--- config.mk ---
export PLATFORM = ihp-sg13g2
export DESIGN_NAME = audio_event_arbiter
export DESIGN_NICKNAME = d
export VERILOG_FILES = /design/src/rtl/audio_event_arbiter.sv
export SDC_FILE = /design/constraint.sdc
export NUM_CORES = 1
export LEC_CHECK = 0
export BUFFER_PORTS_ARGS = -buffer_cell sg13g2_buf_4
export CAP_MARGIN = 20
export CORE_UTILIZATION = 45
export DETAILED_ROUTE_END_ITERATION = 8
export SLEW_MARGIN = 20
export SYNTH_ARGS = -nofsm -noshare
export SYNTH_HDL_FRONTEND = slang
export SYNTH_SLANG_ARGS = --single-unit
--- constraint.sdc ---
create_clock -name clk -period 2 [get_ports clk]
set_clock_uncertainty 0.15 [all_clocks]
set_input_delay 0.2 -clock clk [delete_from_list [all_inputs] [get_ports clk]]
set_output_delay 0.2 -clock clk [all_outputs]
set_load 0.01 [all_outputs]
--- src/rtl/audio_event_arbiter.sv ---
// rtl/audio_event_arbiter.sv - speaker arbiter playing TONE1/GAP/TONE2 for the highest-priority pending sound source
//
// Ports:
//   clk          system clock
//   rst_n        asynchronous active-low reset
//   trig         per-source level trigger; a rising edge requests playback
//   mute         forces speaker_out low without touching sequencing
//   speaker_out  square-wave audio output
//   busy         high while in TONE1, GAP or TONE2
//   active_src   index of the playing source; holds its last value when idle
//   done         one-cycle pulse on the final TONE2 cycle of a completed sequence
//
// Optional macro AUDIO_ARB_PREEMPT_EN: a pending source with a higher index than
// the playing one aborts the current sequence and starts directly in TONE1.

module audio_event_arbiter #(
  parameter int NUM_SRC = 4,
  parameter int HALF_W = 18,
  parameter logic [NUM_SRC*HALF_W-1:0] HALF_PERIODS =
    {18'd128061, 18'd113636, 18'd95556, 18'd63776},
  parameter int TONE1_CYC = 3125000,
  parameter int GAP_CYC = 3125000,
  parameter int TONE2_CYC = 6250000,
  parameter int DUR_W = 24
) (
  input  logic                       clk,
  input  logic                       rst_n,
  input  logic [NUM_SRC-1:0]         trig,
  input  logic                       mute,
  output logic                       speaker_out,
  output logic                       busy,
  output logic [$clog2(NUM_SRC)-1:0] active_src,
  output logic                       done
);

  localparam int SW = $clog2(NUM_SRC);
  localparam logic [DUR_W-1:0] T1_LAST  = DUR_W'(TONE1_CYC - 1);
  localparam logic [DUR_W-1:0] GAP_LAST = DUR_W'(GAP_CYC - 1);
  localparam logic [DUR_W-1:0] T2_LAST  = DUR_W'(TONE2_CYC - 1);

  typedef enum logic [1:0] {IDLE, TONE1, GAP, TONE2} state_t;

  state_t             state;
  logic [NUM_SRC-1:0] trig_prev;
  logic [NUM_SRC-1:0] pending;
  logic [NUM_SRC-1:0] edges;
  logic [NUM_SRC-1:0] grant_mask;
  logic [DUR_W-1:0]   timer;
  logic [HALF_W-1:0]  hcnt;
  logic [HALF_W-1:0]  half_per;
  logic               tone_bit;
  logic               any_pend;
  logic [SW-1:0]      top_src;
  logic               phase_end;
  logic               preempt;
  logic               grant;

  assign edges = trig & ~trig_prev;

  // Ascending scan: the last set bit seen is the highest-priority request.
  always_comb begin
    top_src  = '0;
    any_pend = 1'b0;
    for (int i = 0; i < NUM_SRC; i++) begin
      if (pending[i]) begin
        top_src  = SW'(i);
        any_pend = 1'b1;
      end
    end
  end

  always_comb begin
    half_per = HALF_PERIODS[int'(active_src)*HALF_W +: HALF_W];
  end

  always_comb begin
    case (state)
      TONE1:   phase_end = (timer == T1_LAST);
      GAP:     phase_end = (timer == GAP_LAST);
      TONE2:   phase_end = (timer == T2_LAST);
      default: phase_end = 1'b0;
    endcase
  end

`ifdef AUDIO_ARB_PREEMPT_EN
  assign preempt = (state != IDLE) && any_pend && (top_src > active_src);
`else
  assign preempt = 1'b0;
`endif

  assign grant      = any_pend && ((state == IDLE) || preempt);
  assign grant_mask = grant ? (NUM_SRC'(1) << top_src) : '0;

  always_ff @(posedge clk or negedge rst_n) begin
    if (!rst_n) begin
      state      <= IDLE;
      trig_prev  <= '0;
      pending    <= '0;
      timer      <= '0;
      hcnt       <= '0;
      tone_bit   <= 1'b0;
      active_src <= '0;
    end else begin
      trig_prev <= trig;
      // A new edge on the bit being granted wins over the clear.
      pending   <= (pending & ~grant_mask) | edges;
      if (grant) begin
        active_src <= top_src;
        state      <= TONE1;
        timer      <= '0;
        hcnt       <= '0;
        tone_bit   <= 1'b0;
      end else begin
        case (state)
          TONE1, TONE2: begin
            if (phase_end) begin
              state    <= (state == TONE1) ? GAP : IDLE;
              timer    <= '0;
              hcnt     <= '0;
              tone_bit <= 1'b0;
            end else begin
              timer <= timer + DUR_W'(1);
              if (hcnt == half_per - HALF_W'(1)) begin
                hcnt     <= '0;
                tone_bit <= ~tone_bit;
              end else begin
                hcnt <= hcnt + HALF_W'(1);
              end
            end
          end
          GAP: begin
            if (phase_end) begin
              state <= TONE2;
              timer <= '0;
            end else begin
              timer <= timer + DUR_W'(1);
            end
          end
          default: begin
            timer <= '0;
          end
        endcase
      end
    end
  end

  // Tone bit starts at 0, so every tone phase begins with a high half-period.
  assign speaker_out = ((state == TONE1) || (state == TONE2)) & ~tone_bit & ~mute;
  assign busy        = (state != IDLE);
  assign done        = (state == TONE2) && phase_end && !preempt;

endmodule

After elaboration in Yosys (flattened, before gate mapping):

Cells that the tools add are included.

* register bits: 55
* latch bits: 0
* logic and storage cells: 68
* ROM bits: 0
* memories: 0
* RAM bits: 0
* output and inout bits: 5
* bits of input ports: 7

* shift operators: 2
* eq/ne operators: 8
* $lt $le $gt $ge: 0
* add/sub/neg operators: 3
* mux-type cells: 25
* multipliers: 1
* reduce and logical (&&, ||, !) cells: 13
* divide/modulo/power cells: 0
* bitwise gates (word level): 9

Operator list (count)
* $mux W18: 4
* $mux W24: 3
* $shiftx A72 B8 Y18 const A: 1
* $add A24 B1 Y24 const B: 1
* $eq A24 B22 Y1 const B: 1
* $eq A24 B23 Y1 const B: 1
* $add A18 B1 Y18 const B: 1
* $eq A18 B18 Y1: 1
* $sub A18 B1 Y18 const B: 1
* $mux W2: 6
* $mux W1: 9
* $and A4 B4 Y4: 2
* $not A4 Y4: 2
* $mul A2 B4 Y6 const B: 1
* $ne A3 B3 Y1 const B: 2
* $reduce_bool A3 Y1: 2
* $eq A2 B2 Y1 const B: 2
* $mux W4: 1
* $or A4 B4 Y4: 1
* $pmux W2 S2: 1
* $reduce_bool A2 Y1: 2
* $reduce_or A2 Y1: 2
* $shl A1 B2 Y4 const A: 1
* $reduce_and A3 Y1: 1
* other kinds (9): 12

Longest topological paths before layout:

Gate-level depths: netlist of the first run.

* depth in word-level cells: 9
* mapped depth: 8
* mapped depth without buffers: 6

Least setup slack after synthesis of the first run:

OpenSTA, ideal clock, no wires.

* path kind: register to register
* from: register hcnt[2]
* to: register hcnt[17]
* required time: 1723 ps
* data arrival time: 1186 ps
* library setup time: 127 ps
* setup slack: 537 ps
* cell stages (with the launch flop): 6
* period minus slack after synthesis: 1463 ps
* path through: dfrbpq_1 nand4_1 nor4_1 and4_1 nand4_1 a22oi_1

* longest elaborated chain between the ends: 5

RTL lines
* start: declaration: line 49 `logic [HALF_W-1:0] hcnt;`
* start signal: assignment: line 127 `hcnt <= hcnt + HALF_W'(1);`
* $add A18 B1 Y18 / $eq A18 B18 Y1 (equally long branches): line 127, 123
* $mux W18 (*): line 123 `if (hcnt == half_per - HALF_W'(1)) begin`
* $mux W18 (*): line 116 `if (phase_end) begin`
* $mux W18 (*): line 114 `case (state)`
* $mux W18 (*): line 107 `if (grant) begin`

Every way passes the cells marked *; elsewhere a longest branch is shown, timed or not. The select of a mux whose other input is x is not followed.
A chain may end at the register's enable or synchronous reset.

Final worst setup path of the first run:

* from: register active_src[1]
* to: register hcnt[8]

* longest elaborated chain between the ends: 8

RTL lines
* start: declaration: line 32 `output logic [$clog2(NUM_SRC)-1:0] active_src,`
* start signal: assignment: line 108 `active_src <= top_src;`
* $mul A2 B4 Y6: line 73 `half_per = HALF_PERIODS[int'(active_src)*HALF_W +: HALF_W];`
* $shiftx A72 B8 Y18: line 73
* $sub A18 B1 Y18: line 123
* $eq A18 B18 Y1: line 123
* $mux W18: line 123
* $mux W18: line 116
* $mux W18: line 114
* $mux W18: line 107

Every way passes these cells. The select of a mux whose other input is x is not followed.

==> metrics.txt, run 1 <==
Starting Density 46.9%; VDD IR-drop max 0.00383 V; sequential element share of the synthesized area 49.8%; share of total power in the clock network 21.3%; layout overhead on the synthesized area 9.42%; total global-route track usage 6.25%; detailed placement HPWL 6.87 mm; number of nets at the end of the flow 393; proportion of power drawn by flip-flops and latches 76.7%; status finished clean; amount of wire on Metal3 after detailed routing 3.90 mm; area fraction in and, or, nand and nor cells after synthesis 31.9%; top routing layer in use Metal4; syn_nets 348; quantity of I/O buffers inserted on ports 11; combinational share of power 2.0%; Final Hold Violating Endpoints 0; Final Slew Violations 0; area inside the core boundary 0.0115 mm²; peak fanout along the critical path 8; clk root buf buf_4; Post-DRT Antenna Nets 0; relative slew slack 86.6%; overall power of the completed layout 1.90 mW; instance count of the mapped netlist 341; xor/xnor share of the synthesized area 8.58%; count of inserted antenna diode cells 0; violation count after the first detailed-route iteration 132; multiplexer share of the synthesized area 0%; CTS tree built; Post-CTS Resized 0; total negative slack for setup checks 0 ps; most frequently used flop master after synthesis dfrbpq_1; number of buffers created by CTS 9; Yosys reg bits 55; I/O pin count 12; worst path arrival time 1750 ps; total overflow reported by the global router 0; total number of yosys warnings 1; Avg Cell Area, Syn 15.9 µm²; Metal2 routed wirelength after detailed routing 4.81 mm; Max Cap Violations 0; proportion of layout cells with a drive suffix above 1 5.97%; Worst Hold Class in -> async; part of the cycle the worst path needs 90.0%; via count 2441; largest family of logic cells by synthesized area simple AND/OR/NAND/NOR gates; Synth top cells by count 55 x dfrbpq_1, 44 x nor2_1, 35 x nand2_1; maximum clock path buffer count 2; Yosys top cell area share 49.8%; Critical Path Source Type flip-flop; # rows 28; final core area utilization 51.4%; P per Cell Area 321 mW/mm²; P_sw 0.259 mW; vias in the first global route 2587; post-synthesis instance area 0.00541 mm²; class of the most critical setup path reg -> reg; number of distinct standard cells referenced by the synthesized netlist 28; clock-pin slew reported for the worst setup and hold paths after clock tree synthesis 60 ps; slew of the pin with the lowest slew margin 336 ps; required time at the worst-slack endpoint 1950 ps; first-pass GRT wire length 15.6 mm; setup repair after global routing missed its margin false; Die Area 0.0209 mm²; Horiz. Die Dim 145 µm; number of antenna violations at the first check in global routing 0; # clock sinks 55; compound-gate portion of the synthesized area 5.90%; leading cell types by total area after synthesis dfrbpq_1 50%, nor2_1 5.9%, nand4_1 5.6%; source-to-sink clock delay at the later pin of the worst-skew pair 240 ps; Via density 6.34; number of search-and-repair iterations in the first detailed-routing pass 4; pin count of the biggest net entering global routing 9; most frequently used cell type in the post-synthesis netlist dfrbpq_1; Final Critical Period 1800 ps; die height 145 µm; internal power component 1.64 mW; register-to-register setup slack 200 ps; cell type contributing the most total cell area after synthesis dfrbpq_1; drt total wl 9.00 mm; H-tree levels 3; switching share of power 13.6%; WL/cell 23.4 µm; upper clock frequency limit 555 MHz; Post-route DRC 0; fill cell count 671; number of setup violations in the final report 0; routed wl Metal4 287 µm; final weighted congestion in routability-driven placement 0.468; Tap Cells 0; Critical Path End Type flip-flop; number of max-fanout violations in the final report 0; Static Leakage 373 nW
[area by class of cell]
cell class / instances / area, µm² / area share, %
flip-flops and latches: 55 / 2690 / 45.5
multi-input cells: 253 / 2510 / 42.4
repair buffers: 46 / 466 / 7.87
clock buffers: 9 / 131 / 2.21
inverters: 21 / 114 / 1.93
clock inverters: 1 / 5.44 / 0.0919
[per-layer routing]
layer / vias to the layer above / GRT usage [%]
Metal3: 46 / 9.62
Metal2: 1077 / 16.2
Metal5: - / 0
Metal4: 0 / 0
Metal1: 1318 / -
[power groups by stage]
stage | Combinational [mW] | Clock (mW) | Sequential [mW]
4_1_cts | 0.0396 | 0.414 | 1.46
3_3_place_gp | 0.0339 | 0 | 1.48
5_1_grt | 0.0431 | 0.457 | 1.45
2_1_floorplan | 0.00618 | 0 | 1.48
6_report | 0.0386 | 0.404 | 1.46
3_5_place_dp | 0.0346 | 0 | 1.48
[path summary, 6_finish.rpt]
| path | start | endpoint | depth (start not counted) |
|---|---|---|---|
| worst min-delay path | rst_n | hcnt[12]$_DFFE_PN0P_ | 1 |
| worst min register to register | trig_prev[0]$_DFF_PN0_ | pending[0]$_DFF_PN0_ | 1 |
| min in group clk | trig_prev[0]$_DFF_PN0_ | pending[0]$_DFF_PN0_ | 1 |
| max in group asynchronous | rst_n | hcnt[3]$_DFFE_PN0P_ | 3 |
| worst max-delay path | active_src[1]$_DFFE_PN0P_ | hcnt[8]$_DFFE_PN0P_ | 8 |
| worst max register to register | active_src[1]$_DFFE_PN0P_ | hcnt[8]$_DFFE_PN0P_ | 8 |
[stage by stage]
stage	cells	cell area, µm²	setup WS (ps)	hold slack [ps]
6_report	385	5920	199	30.1
5_1_grt	385	5920	52.6	10.1
4_1_cts	384	5900	57.7	23.0
3_5_place_dp	370	5700	85.1	101
3_3_place_gp	370	5700	142	97.1
2_1_floorplan	341	5410	537	82.2
[cell families after synthesis]
group / Yosys count
AO/OA/AOI/OAI: 31
XOR/XNOR: 32
AND/OR/NAND/NOR: 190
buffers and inverters: 33
flip-flops: 55
[registers in the layout (all words and copies together), names as in the netlist]
| signal | count |
|---|---|
| timer | 24 |
| hcnt | 18 |
| pending | 4 |
| trig_prev | 4 |
| active_src | 2 |
| state | 2 |
| tone_bit | 1 |
[repair_timing]
| action | CTS | global route |
|---|---|---|
| setup buffers | 0 | 1 |
| endpoints found under the hold margin | 5 | 0 |
| endpoints found under the setup margin | 0 | 8 |
| hold buffers | 4 | 0 |
[worst max-delay path, stage by stage (launching register included)]
cell and delay [ps]:
dfrbpq_1 280, buf_1 150, nand2_1 80, nor4_1 190, a21o_1 160, nand4_1 300, nand3_1 150, buf_8 110
a21oi_1 80
[placed cells by master (no fill, tap or decap), types with 3 or more instances in the layout]
cell type	count
or2_1	4
buf_1	30
nand2_1	35
nand2b_1	4
and4_1	6
inv_1	22
a21oi_1	5
nor4_1	5
dfrbpq_1	55
or4_1	4
nand3_1	31
nor2b_1	7
nand3b_1	3
dlygate4sd3_1	4
xor2_1	18
and2_1	8
a21o_1	4
nand4_1	28
o21ai_1	13
nor3_1	6
a22oi_1	7
nor2_1	44
xnor2_1	14
buf_4	20
Note: power is estimated with default switching activity, not from simulation.
==> run 2: changes to the inputs <==
--- a/config.mk
+++ b/config.mk
@@ -9,6 +9,8 @@
 export CAP_MARGIN = 20
 export CORE_UTILIZATION = 45
 export DETAILED_ROUTE_END_ITERATION = 8
+export PLACE_DENSITY = 0.65
+export REMOVE_ABC_BUFFERS = 1
 export SLEW_MARGIN = 20
 export SYNTH_ARGS = -nofsm -noshare
 export SYNTH_HDL_FRONTEND = slang
==> constraint.sdc (replaced) <==
create_clock -name clk -period 1.5 [get_ports clk]
set_clock_uncertainty 0.15 [all_clocks]
set_input_delay 0.15 -clock clk [delete_from_list [all_inputs] [get_ports clk]]
set_output_delay 0.15 -clock clk [all_outputs]
set_load 0.01 [all_outputs]
==> metrics.txt, run 2 (synthesis results as in run 1) <==
number of flip-flops in the largest register 24 (unchanged); total overflow reported by the global router 0 (unchanged); via count 2653 (was 2441); clk root buf buf_4 (unchanged); count of inserted antenna diode cells 0 (unchanged); most frequent standard cell in the layout excluding fill and tap cells buf_1 (was dfrbpq_1); number of buffers created by CTS 9 (unchanged); Static Leakage 348 nW (was 373 nW); final core area utilization 56.7% (was 51.4%); I/O pin count 12 (unchanged); # rows 28 (unchanged); Starting Density 46.9% (unchanged); number of max-fanout violations in the final report 0 (unchanged); Die Area 0.0209 mm² (unchanged); Final Critical Period 1570 ps; proportion of layout cells with a drive suffix above 1 15.7% (was 5.97%); amount of wire on Metal3 after detailed routing 3.86 mm (was 3.90 mm); slowest stage delay, CP 210 ps (was 300 ps); number of antenna violations at the first check in global routing 0 (unchanged); vias in the first global route 2558 (was 2587); pin count of the biggest net entering global routing 9 (unchanged); status finished, violations left (was finished clean); layout overhead on the synthesized area 20.9% (was 9.42%); setup repair after global routing missed its margin true (was false); required time at the worst-slack endpoint 1200 ps (was 1950 ps); violation count after the first detailed-route iteration 151 (was 132); # clock sinks 55 (unchanged); H-tree levels 3 (unchanged); most flop-heavy register timer (unchanged); Post-route DRC 0 (unchanged); overall power of the completed layout 2.52 mW (was 1.90 mW); class of the most critical setup path reg -> out (was reg -> reg); maximum clock path buffer count 2 (unchanged); total global-route track usage 6.16% (was 6.25%); worst path arrival time 1270 ps (was 1750 ps); placement-stage worst setup slack -19.1 ps (was 85.1 ps); Finished Layout Cells 432 (was 385); Worst Hold Class reg -> reg (was in -> async); Metal2 routed wirelength after detailed routing 4.95 mm (was 4.81 mm); Horiz. Die Dim 145 µm (unchanged); Tap Cells 0 (unchanged); RR Startpoint state[1]$_DFFE_PN0P_ (was active_src[1]$_DFFE_PN0P_); slew of the pin with the lowest slew margin 249 ps (was 336 ps); clock-pin slew reported for the worst setup and hold paths after clock tree synthesis 50 ps (was 60 ps); Via density 6.14 (was 6.34); part of the cycle the worst path needs 104%; Final Slew Violations 0 (unchanged); peak fanout along the critical path 5 (was 8); upper clock frequency limit 639 MHz; quantity of I/O buffers inserted on ports 11 (unchanged); number of search-and-repair iterations in the first detailed-routing pass 4 (unchanged); Critical Path End Type primary output (was flip-flop); highest-delay cell along the critical path dfrbpq_2 (was nand4_1); detailed placement HPWL 7.01 mm (was 6.87 mm); CTS tree built (unchanged); most used cells in the layout excluding fill and tap cells 55 x buf_1, 46 x dfrbpq_1, 43 x nor2_1 (was 55 x dfrbpq_1, 44 x nor2_1, 35 x nand2_1); total negative slack for setup checks -65.3 ps (was 0 ps); Final Hold Violating Endpoints 0 (unchanged); first-pass GRT wire length 15.1 mm (was 15.6 mm); setup ws final -65.3 ps (was 199 ps); die height 145 µm (unchanged); list of cells traversed by the critical path xnor2_1 > buf_1 > nor4_2 > a21o_1 > nand3_1 > nor3_2 > buf_4 (was buf_1 > nand2_1 > nor4_1 > a21o_1 > nand4_1 > nand3_1 > buf_8 > a21oi_1); leading registers by flop count timer x24, hcnt x18 (unchanged); number of setup violations in the final report 1 (was 0); timing startpoint of the critical path state[1]$_DFFE_PN0P_ (was active_src[1]$_DFFE_PN0P_); Post-DRT Antenna Nets 0 (unchanged); relative slew slack 90.1% (was 86.6%); number of nets at the end of the flow 440 (was 393); routed wl Metal4 457 µm (was 287 µm); P per Cell Area 386 mW/mm² (was 321 mW/mm²); Max Cap Violations 0 (unchanged); Critical Path Source Type flip-flop (unchanged); source-to-sink clock delay at the later pin of the worst-skew pair 230 ps (was 240 ps); WL/cell 21.5 µm (was 23.4 µm); final weighted congestion in routability-driven placement 0.468 (about the same); VDD IR-drop max 0.00506 V (was 0.00383 V); failing checks negative setup slack; number of placed instances with taps included 403 (was 370); area inside the core boundary 0.0115 mm² (unchanged); hold wc startpoint trig_prev[0]$_DFF_PN0_; drt total wl 9.30 mm (was 9.00 mm)
[run 2: cell types whose count changed in the layout (fill, tap and decap cells not counted), moves of 4 or more]
cell      before  now
a21oi_1        5    1
a21oi_2        0    4
dfrbpq_2       0    9
buf_4         20   27
buf_8          1    7
dfrbpq_1      55   46
buf_1         30   55
buf_2          0    8
[run 2: what timing repair did]
item,in CTS,in global routing
gates cloned,0,0
setup buffers,6,10
pin swaps,5,29
resized for setup,8,31
hold buffers,5,0
endpoints found under the setup margin,10,42
hold endpoints to repair,14,0
[run 2: per-layer routing]
metal / track usage, % / vias to the layer above / part of all wire [%]
Metal3: 9.26 / 74 / 41
Metal5: 0 / - / 0.33
Metal2: 16.3 / 1169 / 53
Metal4: 0 / 2 / 4.9
Metal1: - / 1408 / -
[run 2: final cells by class]
cell class / instances / area [µm²]
Clock buffer: 9 / 131
Clock inverter: 1 / 5.44
Fill cell: 628 / 4990
Inverter: 21 / 114
Multi-Input combinational cell: 253 / 2600
Sequential cell: 55 / 2710
Timing Repair Buffer: 93 / 980
[run 2: path summary, 6_finish.rpt]
kind | depth (start not counted) | slack, ps | end
max in group asynchronous | 4 | 400 | hcnt[5]$_DFFE_PN0P_
worst max register to register | 10 | 30 | hcnt[16]$_DFFE_PN0P_
worst max-delay path | 7 | -70 | done
worst min register to register | 1 | 110 | pending[0]$_DFF_PN0_
min in group asynchronous | 2 | 350 | trig_prev[1]$_DFF_PN0_
worst min-delay path | 1 | 110 | pending[0]$_DFF_PN0_
[run 2: worst max-delay path, delay by kind of cell (launching register included)]
kind,cells,cell delay (ps)
buf+inv,2,230
xor+xnor,1,130
flops,1,210
simple gates,3,340
compound gates,1,140
[run 2: power by group]
part           internal [mW]  switching [mW]  total (mW)
Clock                  0.224           0.301       0.525
Combinational         0.0257          0.0285      0.0543
Sequential              1.94         0.00191        1.94
Total                   2.19           0.332        2.52
[run 2: metrics by stage]
step | hold slack [ps] | cell area, µm²
final | 112 | 6540
after global placement | 95.4 | 6010
after global routing | 135 | 6540
after CTS | 115 | 6320
after floorplan | 32.2 | 5320
after detailed placement | 96.1 | 6010
==> run 3: changes to the inputs <==
--- a/config.mk
+++ b/config.mk
@@ -7,9 +7,11 @@
 export LEC_CHECK = 0
 export BUFFER_PORTS_ARGS = -buffer_cell sg13g2_buf_4
 export CAP_MARGIN = 20
-export CORE_UTILIZATION = 45
+export CELL_PAD_IN_SITES_DETAIL_PLACEMENT = 1
+export CELL_PAD_IN_SITES_GLOBAL_PLACEMENT = 1
+export CORE_UTILIZATION = 44
 export DETAILED_ROUTE_END_ITERATION = 8
-export PLACE_DENSITY = 0.65
+export PLACE_DENSITY_LB_ADDON = 0.1
 export REMOVE_ABC_BUFFERS = 1
 export SLEW_MARGIN = 20
 export SYNTH_ARGS = -nofsm -noshare
==> constraint.sdc (replaced) <==
create_clock -name clk -period 1.5 [get_ports clk]
set_clock_uncertainty 0.15 [all_clocks]
set_input_delay 0.15 -clock clk [delete_from_list [all_inputs] [get_ports clk]]
set_output_delay 0.15 -clock clk [all_outputs]
set_load 0.02 [all_outputs]
==> metrics.txt, run 3 (synthesis results as in run 1) <==
required time at the worst-slack endpoint 1200 ps (about the same); part of the cycle the worst path needs 110% (was 104%); Critical Path End Type primary output (unchanged); Critical Path Source Type flip-flop (unchanged); Final Hold Violating Endpoints 0 (unchanged); clock-pin slew reported for the worst setup and hold paths after clock tree synthesis 50 ps (about the same); Final Slew Violations 0 (unchanged); via count 2752 (was 2653); violation count after the first detailed-route iteration 124 (was 151); Horiz. Die Dim 146 µm (was 145 µm); area inside the core boundary 0.0117 mm² (was 0.0115 mm²); final weighted congestion in routability-driven placement 0.466 (was 0.468); number of max-fanout violations in the final report 0 (unchanged); Post-DRT Antenna Nets 0 (unchanged); Post-route DRC 0 (unchanged); worst path arrival time 1350 ps (was 1270 ps); upper clock frequency limit 606 MHz (was 639 MHz); path depth of the worst reg2reg path 10 (unchanged); clk root buf buf_4 (unchanged); total overflow reported by the global router 0 (unchanged); Tap Cells 0 (unchanged); number of buffers created by CTS 9 (unchanged); Static Leakage 302 nW (was 348 nW); RR Startpoint state[1]$_DFFE_PN0P_ (unchanged); Finished Layout Cells 451 (was 432); number of placed instances with taps included 419 (was 403); number of setup violations in the final report 39 (was 1); Starting Density 46.3% (was 46.9%); most frequent standard cell in the layout excluding fill and tap cells buf_1 (unchanged); number of antenna violations at the first check in global routing 0 (unchanged); I/O pin count 12 (unchanged); vias in the first global route 2998 (was 2558); total global-route track usage 7.27% (was 6.16%); status finished, violations left (unchanged); most used cells in the layout excluding fill and tap cells 72 x buf_1, 49 x dfrbpq_1, 33 x nand2_1 (was 55 x buf_1, 46 x dfrbpq_1, 43 x nor2_1); number of flip-flops in the largest register 24 (unchanged); destination of the critical timing path done (unchanged); source-to-sink clock delay at the later pin of the worst-skew pair 240 ps (was 230 ps); number of search-and-repair iterations in the first detailed-routing pass 4 (unchanged); most flop-heavy register timer (unchanged); fill cell count 772 (was 628); proportion of layout cells with a drive suffix above 1 17.7% (was 15.7%); Via density 6.10 (was 6.14); setup ws final -149 ps (was -65.3 ps); detailed placement HPWL 8.30 mm (was 7.01 mm); Worst Hold Class reg -> reg (unchanged); maximum clock path buffer count 2 (unchanged); number of nets at the end of the flow 459 (was 440); setup repair after global routing missed its margin true (unchanged); # rows 28 (unchanged); timing startpoint of the critical path state[1]$_DFFE_PN0P_ (unchanged); die height 146 µm (was 145 µm); VDD IR-drop max 0.00509 V (was 0.00506 V); drt total wl 11.1 mm (was 9.30 mm); P per Cell Area 376 mW/mm² (was 386 mW/mm²); failing checks negative setup slack (unchanged); H-tree levels 3 (unchanged); # clock sinks 55 (unchanged); leading registers by flop count timer x24, hcnt x18 (unchanged); end of the worst register-to-register path hcnt[15]$_DFFE_PN0P_ (was hcnt[16]$_DFFE_PN0P_); peak fanout along the critical path 3 (was 5); worst hold margin 120 ps (was 112 ps); pin count of the biggest net entering global routing 9 (unchanged); register-to-register setup slack -100 ps (was 30 ps); quantity of I/O buffers inserted on ports 11 (unchanged); layout overhead on the synthesized area 25.1% (was 20.9%); slew of the pin with the lowest slew margin 251 ps (was 249 ps); CTS tree built (unchanged); Die Area 0.0213 mm² (was 0.0209 mm²); count of inserted antenna diode cells 0 (unchanged); Max Cap Violations 0 (unchanged); WL/cell 24.6 µm (was 21.5 µm); class of the most critical setup path reg -> out (unchanged); first-pass GRT wire length 18.0 mm (was 15.1 mm); relative slew slack 90.0% (was 90.1%); Final Critical Period 1650 ps (was 1570 ps)
==> run 3: area by class of cell <==
type / instances / area (µm²) / area share (%)
sequential: 55 / 2710 / 40.0
multi-input combinational: 253 / 2650 / 39.2
timing repair buffer: 112 / 1160 / 17.2
clock buffer: 9 / 131 / 1.93
inverter: 21 / 114 / 1.69
clock inverter: 1 / 5.44 / 0.0804
==> run 3: repair_timing <==
action,4_1_cts,5_1_grt
gates resized for setup,15,42
hold buffers,5,0
pin swaps,11,37
setup buffers,8,11
hold endpoints to repair,12,0
endpoints found under the setup margin,22,40
==> run 3: power breakdown <==
group,internal (mW),switching [mW]
clock,0.224,0.316
sequential,1.94,0.00170
combinational,0.0268,0.0319
==> run 3: stage by stage <==
step | setup slack, ps | TNS (ps) | total power, mW | utilization, % | area (µm²)
after floorplan | -570 | -9600 | 1.98 | - | 5320
after global placement | -0.343 | -0.343 | 2.02 | 52.5 | 6130
after detailed placement | -36.7 | -377 | 2.02 | 52.5 | 6130
after CTS | -118 | -147 | 2.56 | 55.4 | 6480
after global routing | -264 | -7130 | 2.62 | 57.9 | 6770
final | -149 | -2510 | 2.54 | 57.9 | 6770
==> run 3: critical path, cell delays in order, from the launching register on <==
cell and delay [ps]:
dfrbpq_2 200, buf_1 90, nor2_1 80, nor4_2 140
and4_1 210, nand3_1 160, nor3_2 110, buf_4 130
==> run 3: layer usage <==
layer / track usage [%] / vias up / wire (µm)
Metal1: - / 1454 / -
Metal2: 18.0 / 1268 / 6010
Metal3: 11.8 / 30 / 4990
Metal4: 0 / 0 / 119
Metal5: 0 / - / 0
==> run 3: how the worst min path moves through the flow <==
stage,end,slack (ps),start,cells after the start
floorplan,trig_prev[0]$_DFF_PN0_,30,trig[0],0
global route,pending[0]$_DFF_PN0_,140,trig_prev[0]$_DFF_PN0_,1
finish,pending[0]$_DFF_PN0_,120,trig_prev[0]$_DFF_PN0_,1
CTS,pending[0]$_DFF_PN0_,120,trig_prev[0]$_DFF_PN0_,1
global placement,trig_prev[0]$_DFF_PN0_,90,trig[0],1
detailed placement,trig_prev[3]$_DFF_PN0_,100,trig[3],1
